===== src/rtl/onewire_pkg.sv =====
// ============================================================================
// Module : onewire_pkg
// Brief  : Shared 1-Wire timing defaults, reader state encoding and command bytes
// Rev    : 1.0  initial release
// ============================================================================
`default_nettype none

package onewire_pkg;

    // Read-slot timing defaults, 1 clk tick = 1 us
    localparam int c_T_LOW_DEF    = 2;
    localparam int c_T_SAMPLE_DEF = 13;
    localparam int c_T_SLOT_DEF   = 60;
    localparam int c_T_REC_DEF    = 11;

    // Byte reader state encoding
    localparam logic [1:0] c_ST_IDLE     = 2'd0;
    localparam logic [1:0] c_ST_SLOT     = 2'd1;
    localparam logic [1:0] c_ST_RECOVERY = 2'd2;
    localparam logic [1:0] c_ST_DONE     = 2'd3;

    // Skip-command sender constants
    localparam logic [7:0] c_CMD_SKIP_ROM  = 8'hCC;
    localparam int         c_T_WRITE0_LOW  = 60;
    localparam int         c_T_WRITE1_LOW  = 6;

    function automatic int f_max(input int a, input int b);
        return (a > b) ? a : b;
    endfunction

endpackage

`default_nettype wire


===== src/rtl/onewire_bus_sync.sv =====
// ============================================================================
// Module : onewire_bus_sync
// Brief  : Two-flop synchronizer for the open-drain bus; idles high (released)
// Rev    : 1.0  initial release
// ============================================================================
`default_nettype none

module onewire_bus_sync (
    input  logic clk,
    input  logic rst,
    input  logic i_async,
    output logic o_sync
);

    logic r_meta;
    logic r_sync;

    always_ff @(posedge clk) begin
        if (rst) begin
            r_meta <= 1'b1;
            r_sync <= 1'b1;
        end else begin
            r_meta <= i_async;
            r_sync <= r_meta;
        end
    end

    assign o_sync = r_sync;

endmodule

`default_nettype wire


===== src/rtl/onewire_byte_reader.sv =====
// ============================================================================
// Module : onewire_byte_reader
// Brief  : Reads one byte (LSB first) as eight 1-Wire read slots
// Rev    : 1.0  initial release
// ============================================================================
`default_nettype none

module onewire_byte_reader
    import onewire_pkg::*;
#(
    parameter int T_LOW    = c_T_LOW_DEF,
    parameter int T_SAMPLE = c_T_SAMPLE_DEF,
    parameter int T_SLOT   = c_T_SLOT_DEF,
    parameter int T_REC    = c_T_REC_DEF
) (
    input  logic       clk,
    input  logic       rst,
    input  logic       en_byte_reader,
    input  logic       bus,
    output logic       master_pull_low,
    output logic       done_byte_reading,
    output logic [7:0] data_out
);

    localparam int c_CNT_W = $clog2(f_max(f_max(T_SLOT, T_REC), 2));

    localparam logic [c_CNT_W-1:0] c_LOW_CMP   = c_CNT_W'(T_LOW);
    localparam logic [c_CNT_W-1:0] c_SAMPLE_AT = c_CNT_W'(T_SAMPLE);
    localparam logic [c_CNT_W-1:0] c_SLOT_LAST = c_CNT_W'(T_SLOT - 1);
    localparam logic [c_CNT_W-1:0] c_REC_LAST  = c_CNT_W'(T_REC - 1);

    generate
        if (!((T_LOW < T_SAMPLE) && (T_SAMPLE < T_SLOT))) begin : g_bad_timing
            $error("onewire_byte_reader: requires T_LOW < T_SAMPLE < T_SLOT");
        end
    endgenerate

    logic [1:0]         r_state;
    logic [1:0]         w_next_state;
    logic [c_CNT_W-1:0] r_slot_cnt;
    logic [c_CNT_W-1:0] w_next_cnt;
    logic [2:0]         r_bit_idx;
    logic [2:0]         w_next_bit;
    logic [7:0]         r_shift;
    logic [7:0]         r_data;
    logic               r_pull;
    logic               r_done;
    logic               w_bus_sync;
    logic               w_pull_next;
    logic               w_done_next;
    logic               w_sample;
    logic               w_load;

    onewire_bus_sync u_bus_sync (
        .clk     (clk),
        .rst     (rst),
        .i_async (bus),
        .o_sync  (w_bus_sync)
    );

    // State, counters and datapath registers
    always_ff @(posedge clk) begin
        if (rst) begin
            r_state    <= c_ST_IDLE;
            r_slot_cnt <= '0;
            r_bit_idx  <= '0;
            r_shift    <= '0;
            r_data     <= 8'h00;
            r_pull     <= 1'b0;
            r_done     <= 1'b0;
        end else begin
            r_state    <= w_next_state;
            r_slot_cnt <= w_next_cnt;
            r_bit_idx  <= w_next_bit;
            r_pull     <= w_pull_next;
            r_done     <= w_done_next;
            if (w_sample) begin
                r_shift[r_bit_idx] <= w_bus_sync;
            end
            if (w_load) begin
                r_data <= r_shift;
            end
        end
    end

    // Next-state logic; dropping the enable mid-byte returns straight to IDLE
    always_comb begin
        w_next_state = r_state;
        w_next_cnt   = r_slot_cnt;
        w_next_bit   = r_bit_idx;
        case (r_state)
            c_ST_IDLE: begin
                if (en_byte_reader) begin
                    w_next_state = c_ST_SLOT;
                    w_next_cnt   = '0;
                    w_next_bit   = '0;
                end
            end
            c_ST_SLOT: begin
                if (!en_byte_reader) begin
                    w_next_state = c_ST_IDLE;
                    w_next_cnt   = '0;
                    w_next_bit   = '0;
                end else if (r_slot_cnt == c_SLOT_LAST) begin
                    w_next_state = c_ST_RECOVERY;
                    w_next_cnt   = '0;
                end else begin
                    w_next_cnt   = r_slot_cnt + 1'b1;
                end
            end
            c_ST_RECOVERY: begin
                if (!en_byte_reader) begin
                    w_next_state = c_ST_IDLE;
                    w_next_cnt   = '0;
                    w_next_bit   = '0;
                end else if (r_slot_cnt == c_REC_LAST) begin
                    w_next_cnt = '0;
                    if (r_bit_idx == 3'd7) begin
                        w_next_state = c_ST_DONE;
                    end else begin
                        w_next_state = c_ST_SLOT;
                        w_next_bit   = r_bit_idx + 3'd1;
                    end
                end else begin
                    w_next_cnt = r_slot_cnt + 1'b1;
                end
            end
            default: begin
                w_next_state = c_ST_IDLE;
                w_next_cnt   = '0;
                w_next_bit   = '0;
            end
        endcase
    end

    // Outputs are decoded from the next state so the registered copies line up with the state
    always_comb begin
        w_pull_next = (w_next_state == c_ST_SLOT) && (w_next_cnt < c_LOW_CMP);
        w_done_next = (w_next_state == c_ST_DONE);
        w_sample    = (r_state == c_ST_SLOT) && (r_slot_cnt == c_SAMPLE_AT);
        w_load      = (r_state == c_ST_RECOVERY) && (w_next_state == c_ST_DONE);
    end

    assign master_pull_low   = r_pull;
    assign done_byte_reading = r_done;
    assign data_out          = r_data;

endmodule

`default_nettype wire

===== config.mk =====
export PLATFORM = asap7
export DESIGN_NAME = onewire_byte_reader
export DESIGN_NICKNAME = d
export VERILOG_FILES = /design/src/rtl/onewire_pkg.sv /design/src/rtl/onewire_bus_sync.sv /design/src/rtl/onewire_byte_reader.sv
export SDC_FILE = /design/constraint.sdc
export NUM_CORES = 1
export LEC_CHECK = 0
export BUFFER_PORTS_ARGS = -buffer_cell BUFx4_ASAP7_75t_R
export CORE_ASPECT_RATIO = 0.5
export CORE_UTILIZATION = 25
export CORNER = WC
export DETAILED_ROUTE_END_ITERATION = 7
export PLACE_DENSITY_LB_ADDON = 0.3
export SLEW_MARGIN = 20
export SYNTH_ARGS = -nofsm -noshare
export SYNTH_HDL_FRONTEND = slang
export SYNTH_SLANG_ARGS = --single-unit

===== constraint.sdc =====
# times in ps, capacitances in fF
create_clock -name clk -period 990 [get_ports clk]
set_clock_uncertainty 20 [all_clocks]
set_input_delay 49.5 -clock clk [delete_from_list [all_inputs] [get_ports clk]]
set_output_delay 49.5 -clock clk [all_outputs]
set_load 2 [all_outputs]

===== asap7_excerpts/config.mk =====
# Excerpt of asap7/config.mk
# A value set with ?= is a default, which the design's own settings replace.
export DONT_USE_CELLS          = *x1p*_ASAP7* *xp*_ASAP7*
export DONT_USE_CELLS          += SDF* ICG*
export PLACE_DENSITY ?= 0.60
export MIN_ROUTING_LAYER       ?= M2
export MIN_CLK_ROUTING_LAYER   ?= M4
export MAX_ROUTING_LAYER       ?= M7

===== asap7_excerpts/tech.lef =====
# Excerpt of asap7/lef/asap7_tech_1x_201209.lef
LAYER M1
  TYPE ROUTING ;
  DIRECTION VERTICAL ;
  PITCH 0.036 ;
  WIDTH 0.018 ;
END M1
LAYER M2
  TYPE ROUTING ;
  DIRECTION HORIZONTAL ;
  WIDTH 0.018 ;
  PITCH 0.045 0.036 ;
END M2
LAYER M3
  TYPE ROUTING ;
  DIRECTION VERTICAL ;
  PITCH 0.036 ;
  WIDTH 0.018 ;
END M3
LAYER M4
  TYPE ROUTING ;
  DIRECTION HORIZONTAL ;
  PITCH 0.048 ;
  WIDTH 0.024 ;
END M4
LAYER M5
  TYPE ROUTING ;
  DIRECTION VERTICAL ;
  PITCH 0.048 ;
  WIDTH 0.024 ;
END M5
LAYER M6
  TYPE ROUTING ;
  DIRECTION HORIZONTAL ;
  PITCH 0.064 ;
  WIDTH 0.032 ;
END M6
LAYER M7
  TYPE ROUTING ;
  DIRECTION VERTICAL ;
  PITCH 0.064 ;
  WIDTH 0.032 ;
  TYPE ROUTING ;
  DIRECTION VERTICAL ;
END M7
# Excerpt of asap7/lef/asap7sc7p5t_28_R_1x_220121a.lef
SITE asap7sc7p5t
  CLASS CORE ;
  SIZE 0.054 BY 0.270 ;
END asap7sc7p5t

===== asap7_excerpts/setRC.tcl =====
# Excerpt of asap7/setRC.tcl
# kohm/um and fF/um, for estimates until the routed wires are extracted.
set_layer_rc -layer M2 -resistance 4.62311E-02 -capacitance 1.84542E-01
set_layer_rc -layer M3 -resistance 3.63251E-02 -capacitance 1.53955E-01
set_layer_rc -layer M4 -resistance 2.03083E-02 -capacitance 1.89434E-01
set_layer_rc -layer M5 -resistance 1.93005E-02 -capacitance 1.71593E-01
set_layer_rc -layer M6 -resistance 1.18619E-02 -capacitance 1.76146E-01
set_layer_rc -layer M7 -resistance 1.25311E-02 -capacitance 1.47030E-01
set_wire_rc -signal -resistance 3.23151E-02 -capacitance 1.73323E-01
set_wire_rc -clock -resistance 5.13971E-02 -capacitance 1.44549E-01

===== asap7_excerpts/cells.lib =====
/* Parts of the Liberty data used for synthesis and timing (excerpt, values as in the source).
   Cells: for some kinds of gate, the type with the most total area after synthesis of the first
   run. Some cells of the worst setup path after synthesis of the first run are included. Some of
   that path's arcs have their delay table, in full. Where several tables fit an arc's edges, the
   slowest sets its delay; tables that set no delay on this path are left out. Further tables are
   examples, with their first few index points only. All files have the units and conditions of the
   first. Other cells, attributes and tables are omitted. */
/* asap7/lib/NLDM/asap7sc7p5t_AO_RVT_SS_nldm_211120.lib.gz */
library (asap7sc7p5t_AO_RVT_SS_nldm_211120) {
  delay_model : table_lookup;
  capacitive_load_unit (1,ff);
  leakage_power_unit : "1pW";
  time_unit : "1ps";
  voltage_unit : "1V";
  nom_temperature : 100;
  nom_voltage : 0.63;
  operating_conditions (PVT_0P63V_100C) {
    process : 1;
    temperature : 100;
    voltage : 0.63;
  }
  lu_table_template (delay_template_7x7_x1) {
    variable_1 : input_net_transition;
    variable_2 : total_output_net_capacitance;
  }
  cell (AOI22x1_ASAP7_75t_R) {
    area : 0.1458;
    pin (Y) {
      direction : output;
      function : "(!A1 * !B1) + (!A1 * !B2) + (!A2 * !B1) + (!A2 * !B2)";
      timing () {
        related_pin : "B1";
        timing_sense : negative_unate;
        timing_type : combinational;
        when : "(!A1 * A2 * B2)";
        cell_rise (delay_template_7x7_x1) {
          index_1 ("5, 10, 20, 40, 80, 160, 320");
          index_2 ("0.72, 1.44, 2.88, 5.76, 11.52, 23.04, 46.08");
          values ( \
            "18.035, 22.641, 31.8014, 50.047, 86.5025, 159.339, 304.922", \
            "19.529, 24.1511, 33.3162, 51.5716, 88.0051, 160.867, 306.453", \
            "22.141, 26.7896, 35.9567, 54.2671, 90.6963, 163.615, 309.208", \
            "26.8379, 31.8662, 41.0859, 59.3682, 95.9309, 168.751, 314.319", \
            "33.1966, 39.2999, 50.3458, 69.6549, 106.224, 179.032, 324.694", \
            "41.3811, 49.3934, 62.8459, 86.4371, 126.414, 198.965, 344.865", \
            "52.4308, 62.7285, 80.1178, 109.982, 157.926, 239.971, 387.057" \
          );
        }
      }
    }
    pin (A1) {
      direction : input;
      capacitance : 0.987656;
    }
    pin (A2) {
      direction : input;
      capacitance : 1.12209;
    }
    pin (B1) {
      direction : input;
      capacitance : 0.901128;
    }
    pin (B2) {
      direction : input;
      capacitance : 1.03835;
    }
  }
}
/* asap7/lib/NLDM/asap7sc7p5t_INVBUF_RVT_SS_nldm_220122.lib.gz */
library (asap7sc7p5t_INVBUF_RVT_SS_nldm_211120) {
  cell (BUFx6f_ASAP7_75t_R) {
    area : 0.1458;
    leakage_power () {
      value : 5657.71;
    }
    pin (Y) {
      direction : output;
      function : "A";
    }
    pin (A) {
      direction : input;
      capacitance : 1.11924;
    }
  }
  cell (INVx1_ASAP7_75t_R) {
    area : 0.04374;
    leakage_power () {
      value : 707.158;
    }
    pin (Y) {
      direction : output;
      function : "!A";
    }
    pin (A) {
      direction : input;
      capacitance : 0.578766;
    }
  }
}
/* asap7/lib/NLDM/asap7sc7p5t_OA_RVT_SS_nldm_211120.lib.gz */
library (asap7sc7p5t_OA_RVT_SS_nldm_211120) {
  cell (OA211x2_ASAP7_75t_R) {
    area : 0.11664;
    leakage_power () {
      value : 2244.72;
    }
    pin (Y) {
      direction : output;
      function : "(A1 * B * C) + (A2 * B * C)";
    }
    pin (A1) {
      direction : input;
      capacitance : 0.452518;
    }
    pin (A2) {
      direction : input;
      capacitance : 0.481403;
    }
    pin (B) {
      direction : input;
      capacitance : 0.364942;
    }
    pin (C) {
      direction : input;
      capacitance : 0.375156;
    }
  }
}
/* asap7/lib/NLDM/asap7sc7p5t_SEQ_RVT_SS_nldm_220123.lib */
library (asap7sc7p5t_SEQ_RVT_SS_nldm_220123) {
  power_lut_template (passive_power_template_7x1) {
    variable_1 : input_transition_time;
  }
  cell (DFFHQNx1_ASAP7_75t_R) {
    area : 0.2916;
    leakage_power () {
      value : 3148.24;
    }
    pin (QN) {
      direction : output;
      function : "IQN";
    }
    pin (CLK) {
      direction : input;
      capacitance : 0.446638;
      internal_power () {
        when : "(!D * !QN)";
        fall_power (passive_power_template_7x1) {
          index_1 ("5, 10, 20");
          values ( \
            "0.451302, 0.449199, 0.445102" \
          );
        }
      }
    }
    pin (D) {
      direction : input;
      capacitance : 0.524726;
    }
    ff (IQN,IQNN) {
      clocked_on : "CLK";
      next_state : "!D";
    }
  }
}
/* asap7/lib/NLDM/asap7sc7p5t_SIMPLE_RVT_SS_nldm_211120.lib.gz */
library (asap7sc7p5t_SIMPLE_RVT_SS_nldm_211120) {
  lu_table_template (delay_template_7x7_x1) {
    variable_1 : input_net_transition;
    variable_2 : total_output_net_capacitance;
  }
  cell (OR2x2_ASAP7_75t_R) {
    area : 0.08748;
    pin (Y) {
      direction : output;
      function : "(A) + (B)";
      timing () {
        related_pin : "B";
        timing_sense : positive_unate;
        timing_type : combinational;
        cell_fall (delay_template_7x7_x1) {
          index_1 ("5, 10, 20, 40, 80, 160, 320");
          index_2 ("1.44, 2.88, 5.76, 11.52, 23.04, 46.08, 92.16");
          values ( \
            "34.7275, 39.9326, 48.5445, 63.5951, 92.0088, 148.013, 259.644", \
            "35.9717, 41.1937, 49.8034, 64.8681, 93.2879, 149.302, 260.933", \
            "38.7949, 44.0292, 52.6406, 67.7275, 96.1593, 152.161, 263.814", \
            "45.0362, 50.2291, 58.7949, 73.7992, 102.232, 158.231, 269.898", \
            "54.9314, 60.3567, 69.2034, 84.3822, 112.741, 168.696, 280.325", \
            "68.0099, 73.7412, 82.8681, 98.4139, 127.151, 182.829, 294.345", \
            "84.452, 90.7767, 100.509, 116.217, 145.016, 201.208, 313.146" \
          );
        }
      }
    }
    pin (A) {
      direction : input;
      capacitance : 0.473034;
    }
    pin (B) {
      direction : input;
      capacitance : 0.486821;
    }
  }
}

The excerpt's cells in the synthesized netlist of the first run
- cells by type (cell type ; count ; area (um^2)):
    DFFHQNx1 ; 31 ; 9.040
    OA211x2 ; 17 ; 1.983
    BUFx6f ; 9 ; 1.312
    INVx1 ; 26 ; 1.137
    AOI22x1 ; 3 ; 0.437
    OR2x2 ; 5 ; 0.437
    types not in the excerpt (28) ; 116 ; 11.562
    total ; 207 ; 25.909

Cell delays on the worst setup path before layout of the first run
OpenSTA, ideal clock, no wires.
- path kind: register to register
- launch clock arrival: 0.0 ps
- arc by arc (cell type ; timing arc ; edges ; input slew (ps) ; fanout ; output load (fF) ; arc delay (ps)):
    DFFHQNx1 ; CLK -> QN ; rise -> fall ; 0.0 ; 7 ; 4.37 ; 98.3
    OR2x2 ; B -> Y ; fall -> fall ; 68.7 ; 2 ; 0.98 ; 50.4
    OR5x1 ; E -> Y ; fall -> fall ; 17.2 ; 1 ; 1.12 ; 77.1
    BUFx6f ; A -> Y ; fall -> fall ; 31.0 ; 5 ; 4.33 ; 34.3
    AOI22x1 ; B1 -> Y ; fall -> rise ; 15.0 ; 6 ; 3.56 ; 39.0
    AO221x1 ; B1 -> Y ; rise -> rise ; 66.9 ; 1 ; 0.51 ; 50.0
    AND4x2 ; B -> Y ; rise -> rise ; 19.1 ; 1 ; 0.52 ; 48.7
- arrival: 397.9 ps
- data required time: 940.0 ps
- slack: 542.2 ps

==> summary.md, run 1 <==
| Metric | Value |
|---|---|
| Internal Power | `between 0.04 and 0.05 mW` |
| Clk buf depth | `2` |
| Critical Path Max Stage Delay | `133 ps` |
| Synth area leader | `DFFHQNx1` |
| DR WL M4 | `between 20 and 30 um` |
| Static Leak | `around 340 nW` |
| CP max-delay cell | `AND3x1` |
| Setup Crit Path Kind | `flop to flop` |
| Status | `finished, final reports clean` |
| Die ar. | `151 um^2` |
| CP Cell Sequence | `INVx2, AND3x1, AND3x1, OA211x2` |
| Setup total negative slack | `0 ps` |
| Sink Count | `31` |
| CP Launch Type | `flop` |
| Peak VDD IR | `0.000523 V` |
| Synthesized cell area | `25.9 um^2` |
| Pre-Repair DR Iteration Count | `4` |
| Multi-input combinational cell area | `12.4 um^2` |
| # nets final | `200` |
| Gr ovfl total | `0` |
| DRC Markers | `0` |
| Routability Congestion | `0.543` |
| Filler instances | `between 400 and 500` |
| Non-Filler Cell Area, Final | `26.5 um^2` |
| H-tree levels | `2` |
| Yosys warns | `1` |
| Antenna cells | `0` |
| Vias in the first global route | `1437` |
| CTS Buf Count | `5` |
| Starting DRT DRC Count | `36` |
| Worst endpoint required time | `1028 ps` |
| Drt total wl | `a little over 400 um` |
| Crit path buf inv count | `1` |
| Final core utilization | `26.3%` |
| Commonest non-fill, non-tap cells in the layout | `31 x DFFHQNx1, 26 x INVx1, 18 x BUFx4` |
| Crit path max fanout | `16` |
| Synth unique cells | `34` |
| First-pass GRT wire length | `between 600 and 700 um` |
| Largest family of logic cells by synthesized area | `simple AND/OR/NAND/NOR gates` |
| Slew headroom | `31.8%` |
| Commonest non-fill, non-tap cell in the layout | `DFFHQNx1` |
| Minimum clock period | `490 ps` |
| Top cells by area, synth | `DFFHQNx1 35%, OA211x2 7.7%, BUFx6f 5.1%` |
| DR WL M3 | `181 um` |
| Syn Inst Count | `between 200 and 250` |
| Initial Util | `25.7%` |
| Comb pwr share | `approximately 6.6%` |
| Area share of and/or/nand/nor cells after synthesis | `24.8%` |
| Layout area overhead | `2.36%` |
| Switching pwr | `roughly 0.013 mW` |
| CTS root buffer | `BUFx4` |
| M3 Usage GRT | `5.90%` |
| Via count | `1671` |
| Worst slew pin tran | `218 ps` |
| Sw Ratio | `22.9%` |
| Synth Area per Inst | `0.125 um^2` |
| GR Util All Layers | `3.40%` |
| Post-synthesis compound-gate area fraction | `a little over 20%` |
| Hold Path Class | `input port to flop` |
| CP arrival | `about 530 ps` |
| HPWL after DPL | `between 200 and 300 um` |
| Pwr dens | `2140 nW/um^2` |
| Final Max Tran Viols | `0` |
| FF+latch area | `9.04 um^2` |
| Port Buffers | `13` |
| Largest net degree at the start of global routing | `23` |
| Post-cts sizing count | `0` |
| Power share of the clock group | `39.9%` |
| Cell mode on critical path | `AND3x1` |
| Routed wire per std cell | `approximately 1.6 um` |
| Worst-Skew Late Latency | `79 ps` |
| Max Clk Rate | `2040 MHz` |
| GRT M2 Usage | `8.50%` |
| Final hold vios | `0` |
| Worst setup EP type | `flop` |
| ANT nets after route | `0` |
| Part of the power in registers | `between 50% and 60%` |
| WL M2 | `187 um` |
| Crit path max-delay family | `simple AND/OR/NAND/NOR gates` |
| MaxCap Viol Count | `0` |
| Share of cells above drive strength 1 | `32.5%` |
| Busiest grt layer | `M2` |
| Post-synthesis adder-cell area fraction | `0%` |
| Post-CTS Setup Inserts | `0` |
| Chip height | `9.20 um` |
| XOR/XNOR Fraction of Synth Area | `2.48%` |
| Top cell type's share of synthesized area | `34.9%` |
| Core area | `101 um^2` |
| #FFs+latches synth | `31` |
| M4 GRT Util | `1.08%` |
| Final period utilization | `49.5%` |
| CTS tree | `done` |
| Die W | `16.4 um` |
| WHS | `7.77 ps` |
| Site Rows | `26` |
| # IOs | `14` |
| RSZ-0062 raised after global routing | `false` |
| Register area share after synthesis | `34.9%` |
| Clock-pin slew on the worst setup and hold paths | `around 32 ps` |
| Final setup violation count | `0` |
| Placed cell areas | `~25 um^2` |
| Vias/cell | `roughly 6.7` |
| Syn nets | `211` |
## logic make-up (layout without fill, tap and decap cells)
logic type,after synthesis,after routing
compound gates,44,44
simple gates,68,68
flops,31,31
xor+xnor,4,4
buf+inv,60,50
## final cells by class
type / count / share of cell area (%)
Tap cell: 52 / 5.72
Multi-Input combinational cell: 116 / 46.7
Clock buffer: 7 / 3.13
Timing Repair Buffer: 15 / 5.55
Sequential cell: 31 / 34.1
Inverter: 27 / 4.51
Clock inverter: 1 / 0.275
## power by group through the flow
stage | Clock [mW] | Combinational, mW | Sequential [mW]
floorplan | 0 | 0.00458 | 0.0309
global placement | 0 | 0.00366 | 0.0314
detailed placement | 0 | 0.00364 | 0.0314
CTS | 0.0229 | 0.00376 | 0.0303
global route | 0.0238 | 0.00394 | 0.0303
finish | 0.0226 | 0.00376 | 0.0303
## through the flow
| step | setup WS, ps | instances | total power [mW] |
|---|---|---|---|
| CTS | 500 | 249 | 0.0570 |
| finish | 500 | 249 | 0.0566 |
| global route | 484 | 249 | 0.0581 |
| detailed placement | 502 | 239 | 0.0350 |
| floorplan | 542 | 207 | 0.0355 |
| global placement | 506 | 239 | 0.0350 |
## per-layer routing
metal,part of all wire [%],vias to the layer above
M5,3.2,0
M4,6.8,22
M2,46,891
M1,-,674
M6,0,0
M3,44,84
M7,0,-
## path summary, 6_finish.rpt
kind	slack (ps)	depth (start not counted)	to	startpoint
setup / recovery	500	4	data_out[4]	r_state[1]
hold / removal	8	3	r_slot_cnt[4]	rst
setup reg to reg	500	4	data_out[4]	r_state[1]
hold reg to reg	44	1	u_bus_sync.o_sync	u_bus_sync.r_meta
## cells in the mapped netlist
master     n
INVx1     26
BUFx2     17
AOI22x1    3
AO21x1     4
AO22x1     1
OR2x2      5
AND4x2     1
AO32x1     1
OA21x2     5
OR5x1      3
INVx2      1
NOR2x1     7
BUFx6f     9
AND5x1     3
AND4x1     5
AO221x1    1
AOI21x1    2
AOI211x1   3
OAI21x1    6
XNOR2x2    1
OR3x1      9
XOR2x2     3
BUFx5      1
BUFx3      3
NAND2x1   13
OA211x2   17
AND2x2     5
AOI221x1   1
DFFHQNx1  31
AND3x1     9
BUFx4f     3
OR4x1      5
AND2x4     1
OR4x2      2
## flip-flops by register name, indices dropped and copies added (netlist names)
| register | cells |
|---|---|
| done_byte_reading | 1 |
| r_bit_idx | 3 |
| r_state | 2 |
| u_bus_sync.r_meta | 1 |
| master_pull_low | 1 |
| data_out | 8 |
| r_slot_cnt | 6 |
| r_shift | 8 |
| u_bus_sync.o_sync | 1 |
## timing repair
action	in CTS	in global routing
hold endpoints to repair	7	0
setup endpoints to repair	0	0
hold buffers	2	0
## tightest hold or removal path, delay by kind of cell
family | cells | cell delay (ps)
buffers and inverters | 2 | 60
AO/OA/AOI/OAI | 1 | 16
Power figures use the tool's default switching activity.
==> run 2, diff against run 1 <==
--- a/config.mk
+++ b/config.mk
@@ -5,6 +5,7 @@
 export SDC_FILE = /design/constraint.sdc
 export NUM_CORES = 1
 export LEC_CHECK = 0
+export ABC_AREA = 1
 export BUFFER_PORTS_ARGS = -buffer_cell BUFx4_ASAP7_75t_R
 export CORE_ASPECT_RATIO = 0.5
 export CORE_UTILIZATION = 25
==> constraint.sdc (replaced) <==
# times in ps, capacitances in fF
create_clock -name clk -period 407 [get_ports clk]
set_clock_uncertainty 20 [all_clocks]
set_input_delay 20.35 -clock clk [delete_from_list [all_inputs] [get_ports clk]]
set_output_delay 20.35 -clock clk [all_outputs]
set_load 2 [all_outputs]
==> run 2 against run 1 <==
Effect of this change:
- synthesized cell count is 4.3% higher
- fmax up 23%
- critical path type unchanged
- sequential share of layout area down 6.3 points
- total power grew to 2.5 times the previous value
- clock power is 150% higher
- sequential cell count did not move
- largest cell class unchanged
- non-clock buffer count rose by 24
- via count increased by 6.6%
==> summary.md, run 2 <==
| Metric | Value |
|---|---|
| Synth area leader | `DFFHQNx1 (unchanged)` |
| Sw Ratio | `25.0% (was 22.9%)` |
| HPWL after DPL | `360 um (was 297 um)` |
| Core area | `103 um^2 (was 101 um^2)` |
| Slew headroom | `64.9% (was 31.8%)` |
| Top cells by area, synth | `DFFHQNx1 33%, AOI21x1 9.5%, NAND3x1 8.3% (was DFFHQNx1 35%, OA211x2 7.7%, BUFx6f 5.1%)` |
| Worst endpoint required time | `442 ps (was 1028 ps)` |
| Part of the power in registers | `50.8% (was 53.5%)` |
| Multi-input combinational cell area | `15.5 um^2 (was 12.4 um^2)` |
| Final hold vios | `0 (unchanged)` |
| R2r setup slk | `8 ps (was 500 ps)` |
| Worst-Skew Late Latency | `78 ps (was 79 ps)` |
| #FFs+latches synth | `31 (unchanged)` |
| Pre-Repair DR Iteration Count | `3 (was 4)` |
| Async SR Flop Fraction | `0% (unchanged)` |
| Max Clk Rate | `2500 MHz (was 2040 MHz)` |
| Die ar. | `157 um^2 (was 151 um^2)` |
| DRC Markers | `0 (unchanged)` |
| H-tree levels | `2 (unchanged)` |
| Comb pwr share | `10.3% (was 6.6%)` |
| Count leader, synth | `INVx1 (was DFFHQNx1)` |
| Vias in the first global route | `1800 (was 1437)` |
| Syn Inst Count | `216 (was 207)` |
| # nets final | `263 (was 200)` |
| Hold Path Cell Cnt | `3 (unchanged)` |
| Starting DRT DRC Count | `24 (was 36)` |
| Synth Area per Inst | `0.126 um^2 (was 0.125 um^2)` |
| CP Cell Sequence | `BUFx6f, NOR2x2, NAND2x1, OR3x1, NAND2x2, BUFx6f, NAND3x1, AOI21x1 (was INVx2, AND3x1, AND3x1, OA211x2)` |
| Syn nets | `220 (was 211)` |
| Post-synth top cells | `36 x INVx1, 31 x DFFHQNx1, 22 x AOI21x1 (was 31 x DFFHQNx1, 26 x INVx1, 17 x BUFx2, 17 x OA211x2, 13 x NAND2x1)` |
| Pwr dens | `4380 nW/um^2 (was 2140 nW/um^2)` |
| Via count | `1781 (was 1671)` |
| Clock-pin slew on the worst setup and hold paths | `32 ps (about the same)` |
| Chip height | `9.37 um (was 9.20 um)` |
| Port Buffers | `13 (unchanged)` |
| Sink Count | `31 (unchanged)` |
| Routability Congestion | `0.538 (was 0.543)` |
| Commonest non-fill, non-tap cell in the layout | `INVx1 (was DFFHQNx1)` |
| Status | `finished, final reports clean (unchanged)` |
| # IOs | `14 (unchanged)` |
| FF-to-FF Start | `r_slot_cnt[1] (was r_state[1])` |
| Final core utilization | `31.6% (was 26.3%)` |
| Drt total wl | `456 um (was 410 um)` |
| Filler instances | `486 (was 420)` |
| Gr ovfl total | `0 (unchanged)` |
| Static Leak | `434 nW (was 342 nW)` |
| Die W | `16.7 um (was 16.4 um)` |
| Setup Crit Path Kind | `flop to flop (unchanged)` |
| Internal Power | `0.106 mW (was 0.0433 mW)` |
| Initial Util | `26.3% (was 25.7%)` |
| First-pass GRT wire length | `778 um (was 673 um)` |
| Layout area overhead | `20.0% (was 2.36%)` |
| Minimum clock period | `399 ps (was 490 ps)` |
| Crit path max fanout | `8 (was 16)` |
| Hold endpoint | `r_bit_idx[0] (was r_slot_cnt[4])` |
| CTS tree | `done (unchanged)` |
| FF+latch area | `9.04 um^2 (unchanged)` |
| Commonest non-fill, non-tap cells in the layout | `36 x INVx1, 31 x DFFHQNx1, 22 x AOI21x1 (was 31 x DFFHQNx1, 26 x INVx1, 18 x BUFx4)` |
| Hold Path Class | `input port to flop (unchanged)` |
| Top_reg_cell synth | `DFFHQNx1 (unchanged)` |
| Hold Path Origin | `rst (unchanged)` |
| Critical R2R Capture | `data_out[1] (was data_out[4])` |
| CTS root buffer | `BUFx4 (unchanged)` |
| CP arrival | `435 ps (was 528 ps)` |
| Cell mode on critical path | `BUFx6f (was AND3x1)` |
| Routed wire per std cell | `1.46 um (was 1.65 um)` |
| Yosys warns | `1 (unchanged)` |
| CTS Buf Count | `5 (unchanged)` |
| ANT nets after route | `0 (unchanged)` |
| Final setup violation count | `0 (unchanged)` |
| Top cell type's share of synthesized area | `33.3% (was 34.9%)` |
| Vias/cell | `5.71 (was 6.71)` |
| Synth unique cells | `26 (was 34)` |
| Switching pwr | `0.0357 mW (was 0.0130 mW)` |
| Synthesized cell area | `27.1 um^2 (was 25.9 um^2)` |
| CP max-delay cell | `DFFHQNx1 (was AND3x1)` |
| GR Util All Layers | `3.80% (was 3.40%)` |
| Worst setup EP type | `flop (unchanged)` |
| Register area share after synthesis | `33.3% (was 34.9%)` |
| Final Max Tran Viols | `0 (unchanged)` |
| Site Rows | `26 (unchanged)` |
| Post-Layout Cell Count | `312 (was 249)` |
| Antenna cells | `0 (unchanged)` |
| Worst Reg2Reg Path Length in Cells | `8 (was 4)` |
| RSZ-0062 raised after global routing | `true (was false)` |
| Largest net degree at the start of global routing | `22 (was 23)` |
| Share of cells above drive strength 1 | `31.9% (was 32.5%)` |
| MaxCap Viol Count | `0 (unchanged)` |
| Cells after DPL | `293 (was 239)` |
| Power, Total | `0.143 mW (was 0.0566 mW)` |
| Worst slew pin tran | `112 ps (was 218 ps)` |
| Power share of the clock group | `39.0% (was 39.9%)` |
| Clk buf depth | `2 (unchanged)` |
| Critical Path Max Stage Delay | `95 ps (was 133 ps)` |
| Final period utilization | `98.1% (was 49.5%)` |
| Peak VDD IR | `0.00105 V (was 0.000523 V)` |
| CP Launch Type | `flop (unchanged)` |
run 2: changes by cell type in the layout (fill, tap and decap cells not counted), sizes merged, moves of 4 or more:
cell	before	now
INV	28	44
BUF	22	46
NOR2	7	25
NAND3	0	14
AND4	6	0
OA21	5	1
NAND2	13	18
OAI21	6	19
OA211	17	0
AND2	6	11
AOI21	2	22
OR2	5	1
run 2: final cells by class:
type	count	area share (%)
Multi-Input combinational cell	139	47.7
Sequential cell	31	27.8
Timing Repair Buffer	39	10.7
Inverter	43	6.45
Tap cell	52	4.66
Clock buffer	7	2.55
Clock inverter	1	0.224
run 2: worst max-delay path, delay by kind of cell (launching register included):
kind                   cells  cell delay [ps]
and+or+nand+nor            5              156
buffers and inverters      2               81
AOI/OAI and AO/OA          1               20
DFF                        1               95
run 2: worst max-delay path by stage:
| stage | from | cells after the start | to |
|---|---|---|---|
| 3_3_place_gp | r_slot_cnt[1] | 8 | data_out[5] |
| 5_1_grt | r_slot_cnt[1] | 8 | data_out[1] |
| 4_1_cts | r_slot_cnt[1] | 8 | data_out[1] |
| 2_1_floorplan | r_slot_cnt[0] | 6 | done_byte_reading |
| 6_report | r_slot_cnt[1] | 8 | data_out[1] |
| 3_5_place_dp | r_slot_cnt[1] | 8 | data_out[1] |
run 2: what timing repair did:
item / CTS / global route
setup buffers: 2 / 6
hold buffers: 3 / 0
pin swaps: 1 / 7
endpoints found under the hold margin: 19 / 0
setup endpoints to repair: 8 / 14
gates resized for setup: 0 / 1
run 2: power by group through the flow:
stage,registers (mW),logic [mW],clock network [mW]
after floorplan,0.0752,0.0108,0
after global placement,0.0751,0.0142,0
after detailed placement,0.0751,0.0142,0
after CTS,0.0724,0.0147,0.0567
after global routing,0.0724,0.0155,0.0585
final,0.0724,0.0146,0.0556
run 2: routing by layer:
layer | vias to the layer above | GRT usage [%] | routed length [um]
M7 | - | 0 | 0
M6 | 0 | 0 | 0
M5 | 0 | 1.47 | 13
M4 | 15 | 1.07 | 16
M3 | 34 | 7.75 | 232
M2 | 962 | 8.13 | 193
M1 | 770 | - | -
run 2: metrics by stage:
stage	hold slack, ps	setup WS [ps]	setup TNS, ps	instance area, um^2
2_1_floorplan	13.4	-2.30	-2.30	27.1
3_3_place_gp	48.9	5.52	0	30.8
3_5_place_dp	49.9	-0.0301	-0.0301	30.8
4_1_cts	1.34	2.36	0	32.1
5_1_grt	3.09	-5.37	-23.0	32.6
6_report	1.42	7.78	0	32.6
run 2: cells by family (layout without fill, tap and decap cells):
kind of cell | after synthesis | count (layout) | synth area share (%)
xor+xnor | 5 | 5 | 2.96
buf+inv | 46 | 90 | 9.51
compound gates | 49 | 49 | 20.3
flops | 31 | 31 | 33.3
simple gates | 85 | 85 | 34.0
==> run 3, diff against run 2 <==
--- a/config.mk
+++ b/config.mk
@@ -12,7 +12,10 @@
 export CORNER = WC
 export DETAILED_ROUTE_END_ITERATION = 7
 export PLACE_DENSITY_LB_ADDON = 0.3
+export RECOVER_POWER = 25
 export SLEW_MARGIN = 20
 export SYNTH_ARGS = -nofsm -noshare
 export SYNTH_HDL_FRONTEND = slang
+export SYNTH_HIERARCHICAL = 1
+export SYNTH_MINIMUM_KEEP_SIZE = 0
 export SYNTH_SLANG_ARGS = --single-unit
==> run 3 against run 2 <==
Effect of this change:
- synthesized cell count grew 4.6%
- cell area grew 1.8%
- non-clock buffer count grew 6
- die area is essentially flat
- cell count grew 3.8%
- combinational power is essentially flat
- clock power shrank 5.2%
- worst setup slack gained 3.8 ps
- sequential cell count is the same
- largest cell class unchanged
- sequential power is essentially flat
- clock-buffer cell count grew 1
==> summary.md, run 3 <==
| Metric | Value |
|---|---|
| Worst setup EP type | `flop (unchanged)` |
| Hold Path Cell Cnt | `5 (was 3)` |
| Final setup violation count | `0 (unchanged)` |
| MaxCap Viol Count | `0 (unchanged)` |
| CTS root buffer | `BUFx4 (unchanged)` |
| Sw Ratio | `23.9% (was 25.0%)` |
| Internal Power | `0.106 mW (about the same)` |
| Gr ovfl total | `0 (unchanged)` |
| Layout area overhead | `22.1% (was 20.0%)` |
| Filler instances | `479 (was 486)` |
| Worst slew pin tran | `101 ps (was 112 ps)` |
| Register area share after synthesis | `33.3% (about the same)` |
| Crit path max fanout | `3 (was 8)` |
| HPWL after DPL | `358 um (was 360 um)` |
| Drt total wl | `463 um (was 456 um)` |
| Chip height | `9.37 um (about the same)` |
| Vias in the first global route | `1761 (was 1800)` |
| Max Clk Rate | `2530 MHz (was 2500 MHz)` |
| Setup Crit Path Kind | `flop to flop (unchanged)` |
| WHS | `18.5 ps (was 1.42 ps)` |
| First-pass GRT wire length | `796 um (was 778 um)` |
| Core area | `103 um^2 (unchanged)` |
| Die W | `16.7 um (about the same)` |
| Placed cell areas | `30.7 um^2 (was 30.8 um^2)` |
| Power share of the clock group | `37.7% (was 39.0%)` |
| Top cells by area, synth | `DFFHQNx1 33%, NAND2x1 7.1%, NOR2x1 7.1% (was DFFHQNx1 33%, AOI21x1 9.5%, NAND3x1 8.3%)` |
| CTS tree | `done (unchanged)` |
| Crit path buf inv count | `2 (unchanged)` |
| Minimum clock period | `395 ps (was 399 ps)` |
| Final hold vios | `0 (unchanged)` |
| Post-Layout Cell Count | `324 (was 312)` |
| Pwr dens | `4220 nW/um^2 (was 4380 nW/um^2)` |
| Top_reg_cell synth | `DFFHQNx1 (unchanged)` |
| Setup ws final | `11.5 ps (was 7.78 ps)` |
| Routed wire per std cell | `1.43 um (was 1.46 um)` |
| Multi-input combinational cell area | `15.5 um^2 (about the same)` |
| Part of the power in registers | `51.7% (was 50.8%)` |
| ANT nets after route | `0 (unchanged)` |
| Comb pwr share | `10.6% (was 10.3%)` |
| Hold Path Origin | `en_byte_reader (was rst)` |
| R2r setup slk | `12 ps (was 8 ps)` |
| Antenna cells | `0 (unchanged)` |
| CP Cell Sequence | `BUFx2, NOR2x2, BUFx2, NAND2x1, NOR2x1, OAI21x1, AOI21x1, NAND3x2, NOR2x2 (was BUFx6f, NOR2x2, NAND2x1, OR3x1, NAND2x2, BUFx6f, NAND3x1, AOI21x1)` |
| Via count | `1850 (was 1781)` |
| Clock-pin slew on the worst setup and hold paths | `31 ps (was 32 ps)` |
| Die ar. | `157 um^2 (about the same)` |
| Commonest non-fill, non-tap cell in the layout | `INVx1 (unchanged)` |
| CP Launch Type | `flop (unchanged)` |
| Slew headroom | `68.3% (was 64.9%)` |
| Worst endpoint required time | `462 ps (was 442 ps)` |
| Syn Inst Count | `226 (was 216)` |
| Pre-CTS WS | `-18.2 ps (was -0.0301 ps)` |
| Power, Total | `0.140 mW (was 0.143 mW)` |
| Final core utilization | `32.2% (was 31.6%)` |
| Count leader, synth | `INVx1 (unchanged)` |
| FF-to-FF Start | `r_slot_cnt[1] (unchanged)` |
| Share of cells above drive strength 1 | `35.7% (was 31.9%)` |
| Synth area leader | `DFFHQNx1 (unchanged)` |
| Peak VDD IR | `0.00119 V (was 0.00105 V)` |
| Syn nets | `230 (was 220)` |
| Crit path max-delay family | `simple AND/OR/NAND/NOR gates (unchanged)` |
| FF+latch area | `9.04 um^2 (unchanged)` |
| Routability Congestion | `0.560 (was 0.538)` |
| DRC Markers | `0 (unchanged)` |
| # IOs | `14 (unchanged)` |
| CP arrival | `450 ps (was 435 ps)` |
| Largest net degree at the start of global routing | `12 (was 22)` |
| Setup total negative slack | `0 ps (unchanged)` |
| Hold Path Class | `input port to flop (unchanged)` |
| Site Rows | `26 (unchanged)` |
| Starting DRT DRC Count | `27 (was 24)` |
| Cells after DPL | `301 (was 293)` |
| Port Buffers | `13 (unchanged)` |
| Critical R2R Capture | `master_pull_low (was data_out[1])` |
| Worst Reg2Reg Path Length in Cells | `9 (was 8)` |
| Initial Util | `26.3% (about the same)` |
| #FFs+latches synth | `31 (unchanged)` |
| # nets final | `275 (was 263)` |
| GR Util All Layers | `3.94% (was 3.80%)` |
| Static Leak | `457 nW (was 434 nW)` |
| Post-synth top cells | `40 x INVx1, 31 x DFFHQNx1, 22 x NAND2x1, 22 x NOR2x1, 16 x OAI21x1 (was 36 x INVx1, 31 x DFFHQNx1, 22 x AOI21x1)` |
| Switching pwr | `0.0334 mW (was 0.0357 mW)` |
| Sink Count | `31 (unchanged)` |
| Pre-Repair DR Iteration Count | `2 (was 3)` |
| Stages on the worst setup path | `9 (was 8)` |
| Non-Filler Cell Area, Final | `33.2 um^2 (was 32.6 um^2)` |
| Commonest non-fill, non-tap cells in the layout | `39 x INVx1, 31 x DFFHQNx1, 30 x BUFx2 (was 36 x INVx1, 31 x DFFHQNx1, 22 x AOI21x1)` |
| Worst-Skew Late Latency | `78 ps (about the same)` |
| CTS Buf Count | `5 (unchanged)` |
| Status | `finished, final reports clean (unchanged)` |
| Critical Path Max Stage Delay | `104 ps (was 95 ps)` |
| Final Max Tran Viols | `0 (unchanged)` |
| Vias/cell | `5.71 (about the same)` |
| Synth unique cells | `23 (was 26)` |
| Top cell type's share of synthesized area | `33.3% (about the same)` |
| CP max-delay cell | `DFFHQNx1 (unchanged)` |
| Final period utilization | `97.2% (was 98.1%)` |
| Clk buf depth | `2 (unchanged)` |
| Hold endpoint | `r_state[0] (was r_bit_idx[0])` |
| Synth Area per Inst | `0.120 um^2 (was 0.126 um^2)` |
| Async SR Flop Fraction | `0% (unchanged)` |
| H-tree levels | `2 (unchanged)` |
| Synthesized cell area | `27.1 um^2 (about the same)` |
| Yosys warns | `33 (was 1)` |
## run 3: cell count changes after synthesis, sizes merged, moves of 3 or more
cell   change
NAND2     +10
AOI21      -7
AND3       +4
BUF        +4
OR4        -4
INV        +3
OA21       +3
OA211      +3
OAI21      -3
## run 3: kinds of logic after synthesis
| logic type | count (synthesis) | synth area share (%) |
|---|---|---|
| and+or+nand+nor | 95 | 36.7 |
| buffers and inverters | 53 | 10.2 |
| AOI/OAI and AO/OA | 44 | 18.0 |
| DFF | 31 | 33.3 |
| xor gates and xnor gates | 3 | 1.77 |
## run 3: worst max path at each step
stage                  startpoint  slack (ps)         endpoint
global route        r_slot_cnt[2]          -4       r_shift[4]
floorplan           r_slot_cnt[3]         -10  master_pull_low
finish              r_slot_cnt[1]          12  master_pull_low
CTS                 r_slot_cnt[4]           5      data_out[5]
global placement       r_state[1]         -14  master_pull_low
detailed placement     r_state[1]         -18  master_pull_low
## run 3: routing by layer
layer,global-route usage [%],wire (um),up-vias
M3,6.93,204,68
M6,0,0,0
M4,1.27,31,16
M2,9.53,212,979
M5,1.53,15,0
M7,0,0,-
M1,-,-,787
## run 3: final cells by class
type / instances / area share, %
tap: 52 / 4.57
timing repair buffer: 45 / 11.8
sequential: 31 / 27.3
inverter: 46 / 6.86
multi-input combinational: 142 / 46.9
clock buffer: 8 / 2.59
## run 3: timing repair
action,in CTS,in global routing
gates resized for setup,0,8
setup endpoints to repair,11,14
pin swaps,1,2
setup buffers,5,4
hold buffers,6,0
gates cloned,0,0
hold endpoints to repair,12,0
## run 3: worst min-delay path: cells and delay by family
kind,cells,cell delay [ps]
buffers and inverters,2,53
and+or+nand+nor,1,19
AOI/OAI and AO/OA,2,45
## run 3: power by group through the flow
stage / registers (mW) / clock network (mW) / logic, mW
after floorplan: 0.0752 / 0 / 0.0102
after CTS: 0.0723 / 0.0539 / 0.0143
final: 0.0723 / 0.0527 / 0.0148
after global routing: 0.0723 / 0.0562 / 0.0156
after global placement: 0.0750 / 0 / 0.0134
after detailed placement: 0.0750 / 0 / 0.0134
